File: config.mk
export PLATFORM = ihp-sg13g2
export DESIGN_NAME = hw6_vga_tx
export DESIGN_NICKNAME = d
export VERILOG_FILES = /design/src/rtl/hw6_vga_tx.sv
export SDC_FILE = /design/constraint.sdc
export NUM_CORES = 1
export LEC_CHECK = 0
export CAP_MARGIN = 30
export CORE_MARGIN = 25
export CORE_UTILIZATION = 56
export DETAILED_ROUTE_END_ITERATION = 12
export DONT_BUFFER_PORTS = 1
export GPL_ROUTABILITY_DRIVEN = 0
export PLACE_DENSITY = 0.85
export SKIP_CTS_REPAIR_TIMING = 1
export SLEW_MARGIN = 20
export SYNTH_ARGS = -nofsm -noshare
export SYNTH_HDL_FRONTEND = slang
export SYNTH_SLANG_ARGS = --single-unit
File: constraint.sdc
create_clock -name clk -period 1.3 [get_ports clk]
set_clock_uncertainty 0.2 [all_clocks]
set_input_delay 0.13 -clock clk [delete_from_list [all_inputs] [get_ports clk]]
set_output_delay 0.13 -clock clk [all_outputs]
set_load 0.005 [all_outputs]
File: src/rtl/hw6_vga_tx.sv
// hw6_vga_tx: grayscale pixel stream to VGA timing transmitter.
// Pixels enter through a valid/ready FIFO. They are emitted as R=G=B during the active
// region of parameterised H/V counters. All outputs are registered (1-cycle latency).
// Optional feature macro: HW6_VGA_TX_PATTERN_EN adds a test_mode input that replaces the
// FIFO stream with a coordinate test pattern.
module hw6_vga_tx #(
  parameter int unsigned H_ACTIVE   = 640,
  parameter int unsigned H_FP       = 16,
  parameter int unsigned H_SYNC     = 96,
  parameter int unsigned H_BP       = 48,
  parameter int unsigned V_ACTIVE   = 480,
  parameter int unsigned V_FP       = 10,
  parameter int unsigned V_SYNC     = 2,
  parameter int unsigned V_BP       = 33,
  parameter int unsigned FIFO_DEPTH = 16,
  parameter int unsigned PREFILL    = 4
) (
  input  logic       clk,
  input  logic       rst_n,
  input  logic       en,
`ifdef HW6_VGA_TX_PATTERN_EN
  input  logic       test_mode,
`endif
  input  logic [7:0] pixel_in,
  input  logic       pixel_in_valid,
  output logic       pixel_in_ready,
  output logic [7:0] R,
  output logic [7:0] G,
  output logic [7:0] B,
  output logic       HS,
  output logic       VS,
  output logic       frame_start,
  output logic       underflow
);

  localparam int unsigned H_TOTAL = H_ACTIVE + H_FP + H_SYNC + H_BP;
  localparam int unsigned V_TOTAL = V_ACTIVE + V_FP + V_SYNC + V_BP;
  localparam int unsigned HW      = $clog2(H_TOTAL);
  localparam int unsigned VW      = $clog2(V_TOTAL);
  localparam int unsigned AW      = $clog2(FIFO_DEPTH);

  typedef enum logic [0:0] {StIdle, StRun} state_e;

  state_e        state_q, state_d;
  logic [HW-1:0] h_cnt_q, h_cnt_d;
  logic [VW-1:0] v_cnt_q, v_cnt_d;

  logic [7:0]    mem_q [FIFO_DEPTH];
  logic [AW-1:0] wr_ptr_q, rd_ptr_q;
  logic [AW:0]   count_q;
  logic          full, empty, push, pop, starve;

  logic [31:0]   h_ext, v_ext;
  logic          h_active, v_active, h_sync, v_sync, h_last, v_last;
  logic          run, active, first, pattern;
  logic [7:0]    r_d, g_d, b_d;
  logic          hs_d, vs_d, fs_d;

`ifdef HW6_VGA_TX_PATTERN_EN
  assign pattern = test_mode;
`else
  assign pattern = 1'b0;
`endif

  // Region decode on zero-extended counters so boundary sums never overflow the counter width
  assign h_ext    = 32'(h_cnt_q);
  assign v_ext    = 32'(v_cnt_q);
  assign h_active = h_ext < H_ACTIVE;
  assign v_active = v_ext < V_ACTIVE;
  assign h_sync   = (h_ext >= H_ACTIVE + H_FP) && (h_ext < H_ACTIVE + H_FP + H_SYNC);
  assign v_sync   = (v_ext >= V_ACTIVE + V_FP) && (v_ext < V_ACTIVE + V_FP + V_SYNC);
  assign h_last   = h_ext == H_TOTAL - 1;
  assign v_last   = v_ext == V_TOTAL - 1;

  assign run    = state_q == StRun;
  assign active = run && h_active && v_active;
  assign first  = run && (h_cnt_q == '0) && (v_cnt_q == '0);

  assign full           = count_q == (AW+1)'(FIFO_DEPTH);
  assign empty          = count_q == '0;
  assign pixel_in_ready = rst_n && !full;
  assign push           = pixel_in_valid && pixel_in_ready;
  // An empty FIFO is never bypassed: a same-cycle push does not rescue the pixel
  assign pop            = active && !pattern && !empty;
  assign starve         = active && !pattern && empty;

  // State and counter registers
  always_ff @(posedge clk) begin
    if (!rst_n) begin
      state_q <= StIdle;
      h_cnt_q <= '0;
      v_cnt_q <= '0;
    end else begin
      state_q <= state_d;
      h_cnt_q <= h_cnt_d;
      v_cnt_q <= v_cnt_d;
    end
  end

  // Next state: start on prefill, stop only at the last pixel of a frame
  always_comb begin
    state_d = state_q;
    h_cnt_d = h_cnt_q;
    v_cnt_d = v_cnt_q;
    unique case (state_q)
      StIdle: begin
        h_cnt_d = '0;
        v_cnt_d = '0;
        if (en && (pattern || count_q >= (AW+1)'(PREFILL))) state_d = StRun;
      end
      StRun: begin
        h_cnt_d = h_last ? '0 : h_cnt_q + 1'b1;
        if (h_last) v_cnt_d = v_last ? '0 : v_cnt_q + 1'b1;
        if (h_last && v_last && !en) state_d = StIdle;
      end
      default: state_d = StIdle;
    endcase
  end

  // FIFO pointers and occupancy
  always_ff @(posedge clk) begin
    if (!rst_n) begin
      wr_ptr_q <= '0;
      rd_ptr_q <= '0;
      count_q  <= '0;
    end else begin
      if (push) wr_ptr_q <= wr_ptr_q + 1'b1;
      if (pop)  rd_ptr_q <= rd_ptr_q + 1'b1;
      if (push && !pop)      count_q <= count_q + 1'b1;
      else if (pop && !push) count_q <= count_q - 1'b1;
    end
  end

  // FIFO storage, no reset needed
  always_ff @(posedge clk) begin
    if (push) mem_q[wr_ptr_q] <= pixel_in;
  end

  // Next output values from the current counters
  always_comb begin
    r_d  = '0;
    g_d  = '0;
    b_d  = '0;
    hs_d = 1'b1;
    vs_d = 1'b1;
    fs_d = 1'b0;
    if (run) begin
      hs_d = !h_sync;
      vs_d = !v_sync;
      fs_d = first;
      if (active) begin
        if (pattern) begin
          r_d = h_ext[7:0];
          g_d = v_ext[7:0];
          b_d = h_ext[7:0] ^ v_ext[7:0];
        end else if (!empty) begin
          r_d = mem_q[rd_ptr_q];
          g_d = mem_q[rd_ptr_q];
          b_d = mem_q[rd_ptr_q];
        end
      end
    end
  end

  // Output register; underflow set wins over the frame-start clear
  always_ff @(posedge clk) begin
    if (!rst_n) begin
      R           <= '0;
      G           <= '0;
      B           <= '0;
      HS          <= 1'b1;
      VS          <= 1'b1;
      frame_start <= 1'b0;
      underflow   <= 1'b0;
    end else begin
      R           <= r_d;
      G           <= g_d;
      B           <= b_d;
      HS          <= hs_d;
      VS          <= vs_d;
      frame_start <= fs_d;
      if (starve)     underflow <= 1'b1;
      else if (first) underflow <= 1'b0;
    end
  end

endmodule

==> flow_metrics.env, run 1 <==
export IMPL_power_net_switching_w=0.00210
export IMPL_failed_checks="negative hold slack, max-fanout violations, negative setup slack"
export IMPL_ant_nets=0
export IMPL_number_of_antenna_violations_at_the_first_check_in_global_routing=0
export IMPL_yosys_register_bits=174
export IMPL_vias_in_the_first_global_route=5588
export IMPL_timing_critical_path_slowest_stage_cell="sg13g2_nand4_1"
export IMPL_hpwl_mm=18.6
export IMPL_synthSimpleGateAreaFrac_pct=8.68
export IMPL_worstSetupPathType="reg2reg"
export IMPL_synthesized_area_sq_um=15100
export IMPL_diodes=0
export IMPL_post_synth_num_cell_types=33
export IMPL_grt_total_usage_pct=7.74
export IMPL_post_synth_most_frequent_cells="sg13g2_dfrbpq_1, sg13g2_mux2_1, sg13g2_buf_1"
export IMPL_number_of_port_buffers=0
export IMPL_cts_tree="done"
export IMPL_timing_final_hold_violations=33
export IMPL_first_iter_violations=444
export IMPL_cell_taking_the_most_area_after_synthesis="sg13g2_dfrbpq_1"
export IMPL_average_routed_wire_per_standard_cell_um=31.6
export IMPL_cp_top_family="simple AND/OR/NAND/NOR gates"
export IMPL_setup_worst_path_end_class="flop"
export IMPL_dr_total_vias=5635
export IMPL_setup_violations_final=162
export IMPL_number_of_placed_i_o_pins=41
export IMPL_slowest_delay_ns=0.25
export IMPL_postSynth_topFlopCell="sg13g2_dfrbpq_1"
export IMPL_post_synth_top_area_fraction_pct=56.4
export IMPL_timing_critical_path_cells="or4_1 > o21ai_1 > inv_4 > nand4_1 > buf_1 > nor3_2 > buf_8 > mux2_1"
export IMPL_finalInstanceArea_sq_um=19200
export IMPL_yosys_mux_area_fraction_pct=25.9
export IMPL_worst_slew_pin_slew_ns=0.410
export IMPL_pin_count_of_the_biggest_net_entering_global_routing=17
export IMPL_initial_utilization_pct=56.8
export IMPL_cts_sink_count=174
export IMPL_worstPathBufferInverterCount=3
export IMPL_wire_length_of_the_first_global_routing_pass_mm=40.3
export IMPL_maxCapViolCount=0
export IMPL_finalCritPeriodShare_pct=126
export IMPL_die_area_sq_um=45900
export IMPL_sequentialPowerShare_pct=56.1
export IMPL_die_h_um=214
export IMPL_worst_setup_path_start_kind="flop"
export IMPL_synth_cells=627
export IMPL_num_nets_final=909
export IMPL_cell_at_the_root_of_the_clock_tree="sg13g2_buf_8"
export IMPL_timing_final_max_slew_violations=0
export IMPL_power_share_combinational_pct=4.0
export IMPL_wirelength_mm=28.7
export IMPL_syn2layout_area_growth_pct=27.0
export IMPL_horizontal_extent_of_the_die_um=214
export IMPL_detail_route_first_pass_iterations=5
export IMPL_max_freq_ghz=0.609
export IMPL_synth_compound_area_share_pct=0.888
export IMPL_total_power_w=0.0136
export IMPL_cp_arrival_ns=1.69
export IMPL_peak_vdd_ir_v=0.0134
export IMPL_taps=0
export IMPL_synthTopCellsByArea="sg13g2_dfrbpq_1, sg13g2_mux2_1, sg13g2_mux4_1"
export IMPL_largest_family_of_logic_cells_by_synthesized_area="multiplexers"
export IMPL_finalWorstSetupSlack_ns=-0.342
export IMPL_drv_fanout=7
export IMPL_cts_buffers_inserted=49
export IMPL_yosys_area_share_xor_xnor_pct=2.69
export IMPL_post_synth_top_count_cell="sg13g2_dfrbpq_1"
export IMPL_place_area_sq_um=16800
export IMPL_coreArea_sq_um=26600
export IMPL_crit_path_max_fanout=8
export IMPL_sequential_share_of_the_synthesized_area_pct=56.4
export IMPL_critical_path_required_ns=1.35
export IMPL_synthesis_yosys_warnings=1
export IMPL_cts_h_tree_depth=5
export IMPL_power_switching_fraction_pct=15.4
export IMPL_grt_overflow=0
export IMPL_clk_latency_ns=0.37
export IMPL_run_status="finished with violations"
export IMPL_internal_power_w=0.0115
export IMPL_setup_tns_final_ns=-35.03
export IMPL_clk_pin_slew_worst_paths_ns=0.03
export IMPL_preCtsSetupSlack_ns=-0.287
export IMPL_worst_slew_margin_rel_pct=83.6
export IMPL_n_fill_cell=966
export IMPL_p_leak_nw=639
export IMPL_regToRegSetupSlack_ns=-0.34
export IMPL_synthesis_area_per_instance_sq_um=24.1
export IMPL_clock_path_buffers=3
export IMPL_avgViaCountPerCell=6.20
export IMPL_setup_repair_after_global_routing_missed_its_margin="yes"
export IMPL_rows=43
export IMPL_hold_slack_ns=-0.305
export IMPL_power_share_clock_pct=39.9
export IMPL_drive_above_1_share_pct=16.5
export IMPL_power_density_nw_per_um2=709
export IMPL_min_delay_path_class="in2reg"
export IMPL_final_period_minus_worst_setup_slack_ns=1.64
export IMPL_post_route_drc_violation_count=0
flip-flops by register name, summed over array words and instances, names as in the netlist:
register and flops:
mem_q 128, h_cnt_q 10, v_cnt_q 10, B 8, count_q 5, rd_ptr_q 4, wr_ptr_q 4, HS 1
VS 1, frame_start 1, run 1, underflow 1
kinds of logic (layout without fill, tap and decap cells):
family / after synthesis / in the layout
AO/OA/AOI/OAI: 14 / 14
AND/OR/NAND/NOR: 143 / 143
flip-flops: 174 / 174
XOR/XNOR: 28 / 28
buffers and inverters: 95 / 204
multiplexers: 172 / 172
other: 1 / 174
area by class of cell:
| cell class | instances | area, sq um | share of cell area (%) |
|---|---|---|---|
| tie | 174 | 1260 | 6.58 |
| clock inverter | 14 | 76.2 | 0.397 |
| sequential | 174 | 8540 | 44.5 |
| clock buffer | 49 | 1500 | 7.84 |
| inverter | 15 | 87.1 | 0.454 |
| multi-input combinational | 357 | 5950 | 31.0 |
| timing repair buffer | 126 | 1770 | 9.21 |
final timing paths:
kind / start / to / cells after the start
worst min register to register: mem_q[13][3] / mem_q[13][3] / 1
worst min-delay path: pixel_in[2] / mem_q[0][2] / 1
worst max-delay path: count_q[0] / mem_q[12][0] / 8
worst max register to register: count_q[0] / mem_q[12][0] / 8
placed cells by master (no fill, tap or decap), types with 2 or more instances in the layout:
cell type	synthesis	layout
sg13g2_tiehi	1	174
sg13g2_dfrbpq_1	174	167
sg13g2_mux2_1	132	132
sg13g2_buf_8	5	63
sg13g2_buf_1	53	58
sg13g2_mux4_1	40	40
sg13g2_nor2_1	43	36
sg13g2_inv_1	14	28
sg13g2_buf_16	0	21
sg13g2_xnor2_1	17	17
sg13g2_nand2_1	21	16
sg13g2_buf_2	18	16
sg13g2_nand3_1	13	13
sg13g2_nand4_1	12	12
sg13g2_xor2_1	11	11
sg13g2_dlygate4sd3_1	0	11
sg13g2_nor4_2	2	7
sg13g2_a21oi_2	0	7
sg13g2_nor3_2	2	7
sg13g2_nor2b_1	10	7
sg13g2_nor2_2	0	7
sg13g2_dfrbpq_2	0	7
sg13g2_buf_4	4	6
sg13g2_nand2_2	0	5
sg13g2_o21ai_1	4	4
sg13g2_or2_1	4	4
sg13g2_nand2b_1	4	4
sg13g2_and2_1	4	4
sg13g2_or4_1	3	3
sg13g2_nor3_1	8	3
sg13g2_nor2b_2	0	3
sg13g2_and4_1	3	3
sg13g2_nand3b_1	3	3
sg13g2_nor4_1	8	3
sg13g2_and3_1	2	2
routing by layer:
layer   vias to the layer above  track usage, %  wire length, um
Metal4                        7           0.222             1550
Metal2                     2643            20.3            15700
Metal5                        -               0               61
Metal1                     2759               -                -
Metal3                      226            11.5            11400
power groups by stage:
stage | clock network [W] | registers (W) | logic (W)
after floorplan | 0 | 0.00766 | 0.000382
after global placement | 0 | 0.00768 | 0.000425
after detailed placement | 0 | 0.00769 | 0.000434
after CTS | 0.00544 | 0.00764 | 0.000447
after global routing | 0.00571 | 0.00765 | 0.000586
final | 0.00543 | 0.00764 | 0.000540
metrics by stage:
| step | util [%] | instances | hold WS, ns |
|---|---|---|---|
| after global routing | 72.1 | 909 | -0.328 |
| after global placement | 63.0 | 808 | 0.0707 |
| after CTS | 69.0 | 871 | -0.321 |
| final | 72.1 | 909 | -0.305 |
| after detailed placement | 63.0 | 808 | 0.0732 |
| after floorplan | - | 800 | 0.0485 |
No activity file was read; power rests on OpenSTA's default activity.
==> inputs of run 2 (changes only) <==
CORE_UTILIZATION = 57   (was 56)
CTS_BUF_LIST = sg13g2_buf_2   (was default)
GPL_ROUTABILITY_DRIVEN = default   (was 0)
PLACE_DENSITY = 0.86   (was 0.85)
==> run 2 against run 1 <==
  * The flow still finishes with violations (negative hold slack, max-fanout violations, negative setup slack)
  * Combinational power down 4.6%
  * Final area down 7.8%
  * Worst hold slack worse by 0.10 ns
==> flow_metrics.env, run 2 (same netlist as run 1, synthesis figures left out) <==
export IMPL_setup_violations_final=152
export IMPL_timing_final_max_slew_violations=0
export IMPL_rows=42
export IMPL_drive_above_1_share_pct=13.5
export IMPL_top_regs="mem_q (128), h_cnt_q (10), v_cnt_q (10)"
export IMPL_worst_slew_margin_rel_pct=85.7
export IMPL_average_routed_wire_per_standard_cell_um=28.6
export IMPL_detail_route_first_pass_iterations=4
export IMPL_die_area_sq_um=45300
export IMPL_first_iter_violations=322
export IMPL_clk_pin_slew_worst_paths_ns=0.07
export IMPL_cts_tree="done"
export IMPL_cell_at_the_root_of_the_clock_tree="sg13g2_buf_2"
export IMPL_p_leak_nw=620
export IMPL_layout_cells_most_common="sg13g2_tiehi"
export IMPL_finalWorstSetupSlack_ns=-0.308
export IMPL_worst_slew_pin_slew_ns=0.358
export IMPL_setup_repair_after_global_routing_missed_its_margin="yes"
export IMPL_avgViaCountPerCell=6.01
export IMPL_power_density_nw_per_um2=573
export IMPL_place_detailed_instances=809
export IMPL_globalplace_congestion=0.497
export IMPL_preCtsSetupSlack_ns=-0.317
export IMPL_hpwl_mm=18.3
export IMPL_number_of_placed_i_o_pins=41
export IMPL_cts_buffers_inserted=49
export IMPL_dr_total_vias=5349
export IMPL_wire_length_of_the_first_global_routing_pass_mm=39.0
export IMPL_pin_count_of_the_biggest_net_entering_global_routing=17
export IMPL_hold_slack_ns=-0.407
export IMPL_clock_path_buffers=3
export IMPL_peak_vdd_ir_v=0.00519
export IMPL_cp_arrival_ns=1.75
export IMPL_max_freq_ghz=0.622
export IMPL_critical_path_required_ns=1.44
export IMPL_largest_reg_flops=128
export IMPL_clk_latency_ns=0.47
export IMPL_maxCapViolCount=0
export IMPL_final_cells=890
export IMPL_number_of_antenna_violations_at_the_first_check_in_global_routing=0
export IMPL_worstSetupPathType="reg2reg"
export IMPL_taps=0
export IMPL_most_common_layout_cells="sg13g2_tiehi, sg13g2_dfrbpq_1, sg13g2_mux2_1"
export IMPL_failed_checks="negative hold slack, max-fanout violations, negative setup slack"
export IMPL_vias_in_the_first_global_route=5641
export IMPL_cts_h_tree_depth=5
export IMPL_syn2layout_area_growth_pct=17.0
export IMPL_worst_setup_path_start_kind="flop"
export IMPL_min_delay_path_class="in2reg"
export IMPL_finalCritPeriodShare_pct=124
export IMPL_wirelength_mm=25.4
export IMPL_grt_overflow=0
export IMPL_post_route_drc_violation_count=0
export IMPL_num_nets_final=890
export IMPL_timing_final_hold_violations=73
export IMPL_horizontal_extent_of_the_die_um=213
export IMPL_ant_nets=0
export IMPL_cts_sink_count=174
export IMPL_coreArea_sq_um=25800
export IMPL_diodes=0
export IMPL_number_of_port_buffers=0
export IMPL_die_h_um=213
export IMPL_initial_utilization_pct=58.7
export IMPL_drv_fanout=7
export IMPL_crit_path_max_fanout=8
export IMPL_final_period_minus_worst_setup_slack_ns=1.61
export IMPL_largest_register="mem_q"
export IMPL_grt_total_usage_pct=7.47
export IMPL_setup_worst_path_end_class="flop"
export IMPL_run_status="finished with violations"
## run 2: changes by cell type in the layout (fill, tap and decap cells not counted), moves of 3 or more
cell,before,now
sg13g2_a21oi_2,7,1
sg13g2_buf_1,58,47
sg13g2_nand2_1,16,19
sg13g2_nor2_1,36,40
sg13g2_buf_8,63,24
sg13g2_nand2_2,5,2
sg13g2_nor2b_2,3,0
sg13g2_buf_16,21,2
sg13g2_a21oi_1,1,7
sg13g2_nor4_1,3,6
sg13g2_buf_2,16,63
sg13g2_nor4_2,7,4
sg13g2_nor2b_1,7,10
sg13g2_nor2_2,7,3
## run 2: stage by stage
step / cell area (sq um) / utilization, % / total power (W) / setup TNS [ns]
floorplan: 16600 / - / 0.00804 / -6.95
global placement: 16800 / 65.1 / 0.00810 / -22.63
detailed placement: 16800 / 65.1 / 0.00812 / -27.15
CTS: 17300 / 67.1 / 0.0101 / -32.27
global route: 17700 / 68.7 / 0.0104 / -44.83
finish: 17700 / 68.7 / 0.0101 / -31.77
## run 2: area by class of cell
cell class	count	area [sq um]
Clock buffer	49	445
Timing Repair Buffer	107	1440
Fill cell	1074	8070
Tie cell	174	1260
Sequential cell	174	8530
Inverter	15	87.1
Multi-Input combinational cell	357	5850
Clock inverter	14	76.2
## run 2: power by group
part           switching, W  internal [W]
registers         0.0000857       0.00747
logic              0.000234      0.000281
clock network       0.00128      0.000778
total               0.00160       0.00853
## run 2: worst max-delay path, stage by stage (launching register included)
cell	delay (ns)
sg13g2_dfrbpq_1	0.20
sg13g2_or4_1	0.23
sg13g2_o21ai_1	0.11
sg13g2_buf_2	0.12
sg13g2_buf_2	0.09
sg13g2_buf_8	0.08
sg13g2_nor4_2	0.04
sg13g2_buf_2	0.11
sg13g2_nand2_1	0.07
sg13g2_buf_8	0.11
sg13g2_mux2_1	0.16
## run 2: worst paths after layout
kind	from	to	cells past startpoint	slack (ns)
min reg2reg	mem_q[3][5]	mem_q[3][5]	1	0.12
max	count_q[3]	mem_q[2][0]	10	-0.31
max reg2reg	count_q[3]	mem_q[2][0]	10	-0.31
min	pixel_in[1]	mem_q[10][1]	1	-0.41
## run 2: metal layers
metal / wire (um) / GRT usage [%]
Metal3: 10500 / 11.2
Metal2: 14000 / 19.3
Metal5: 1 / 0
Metal4: 887 / 0.310
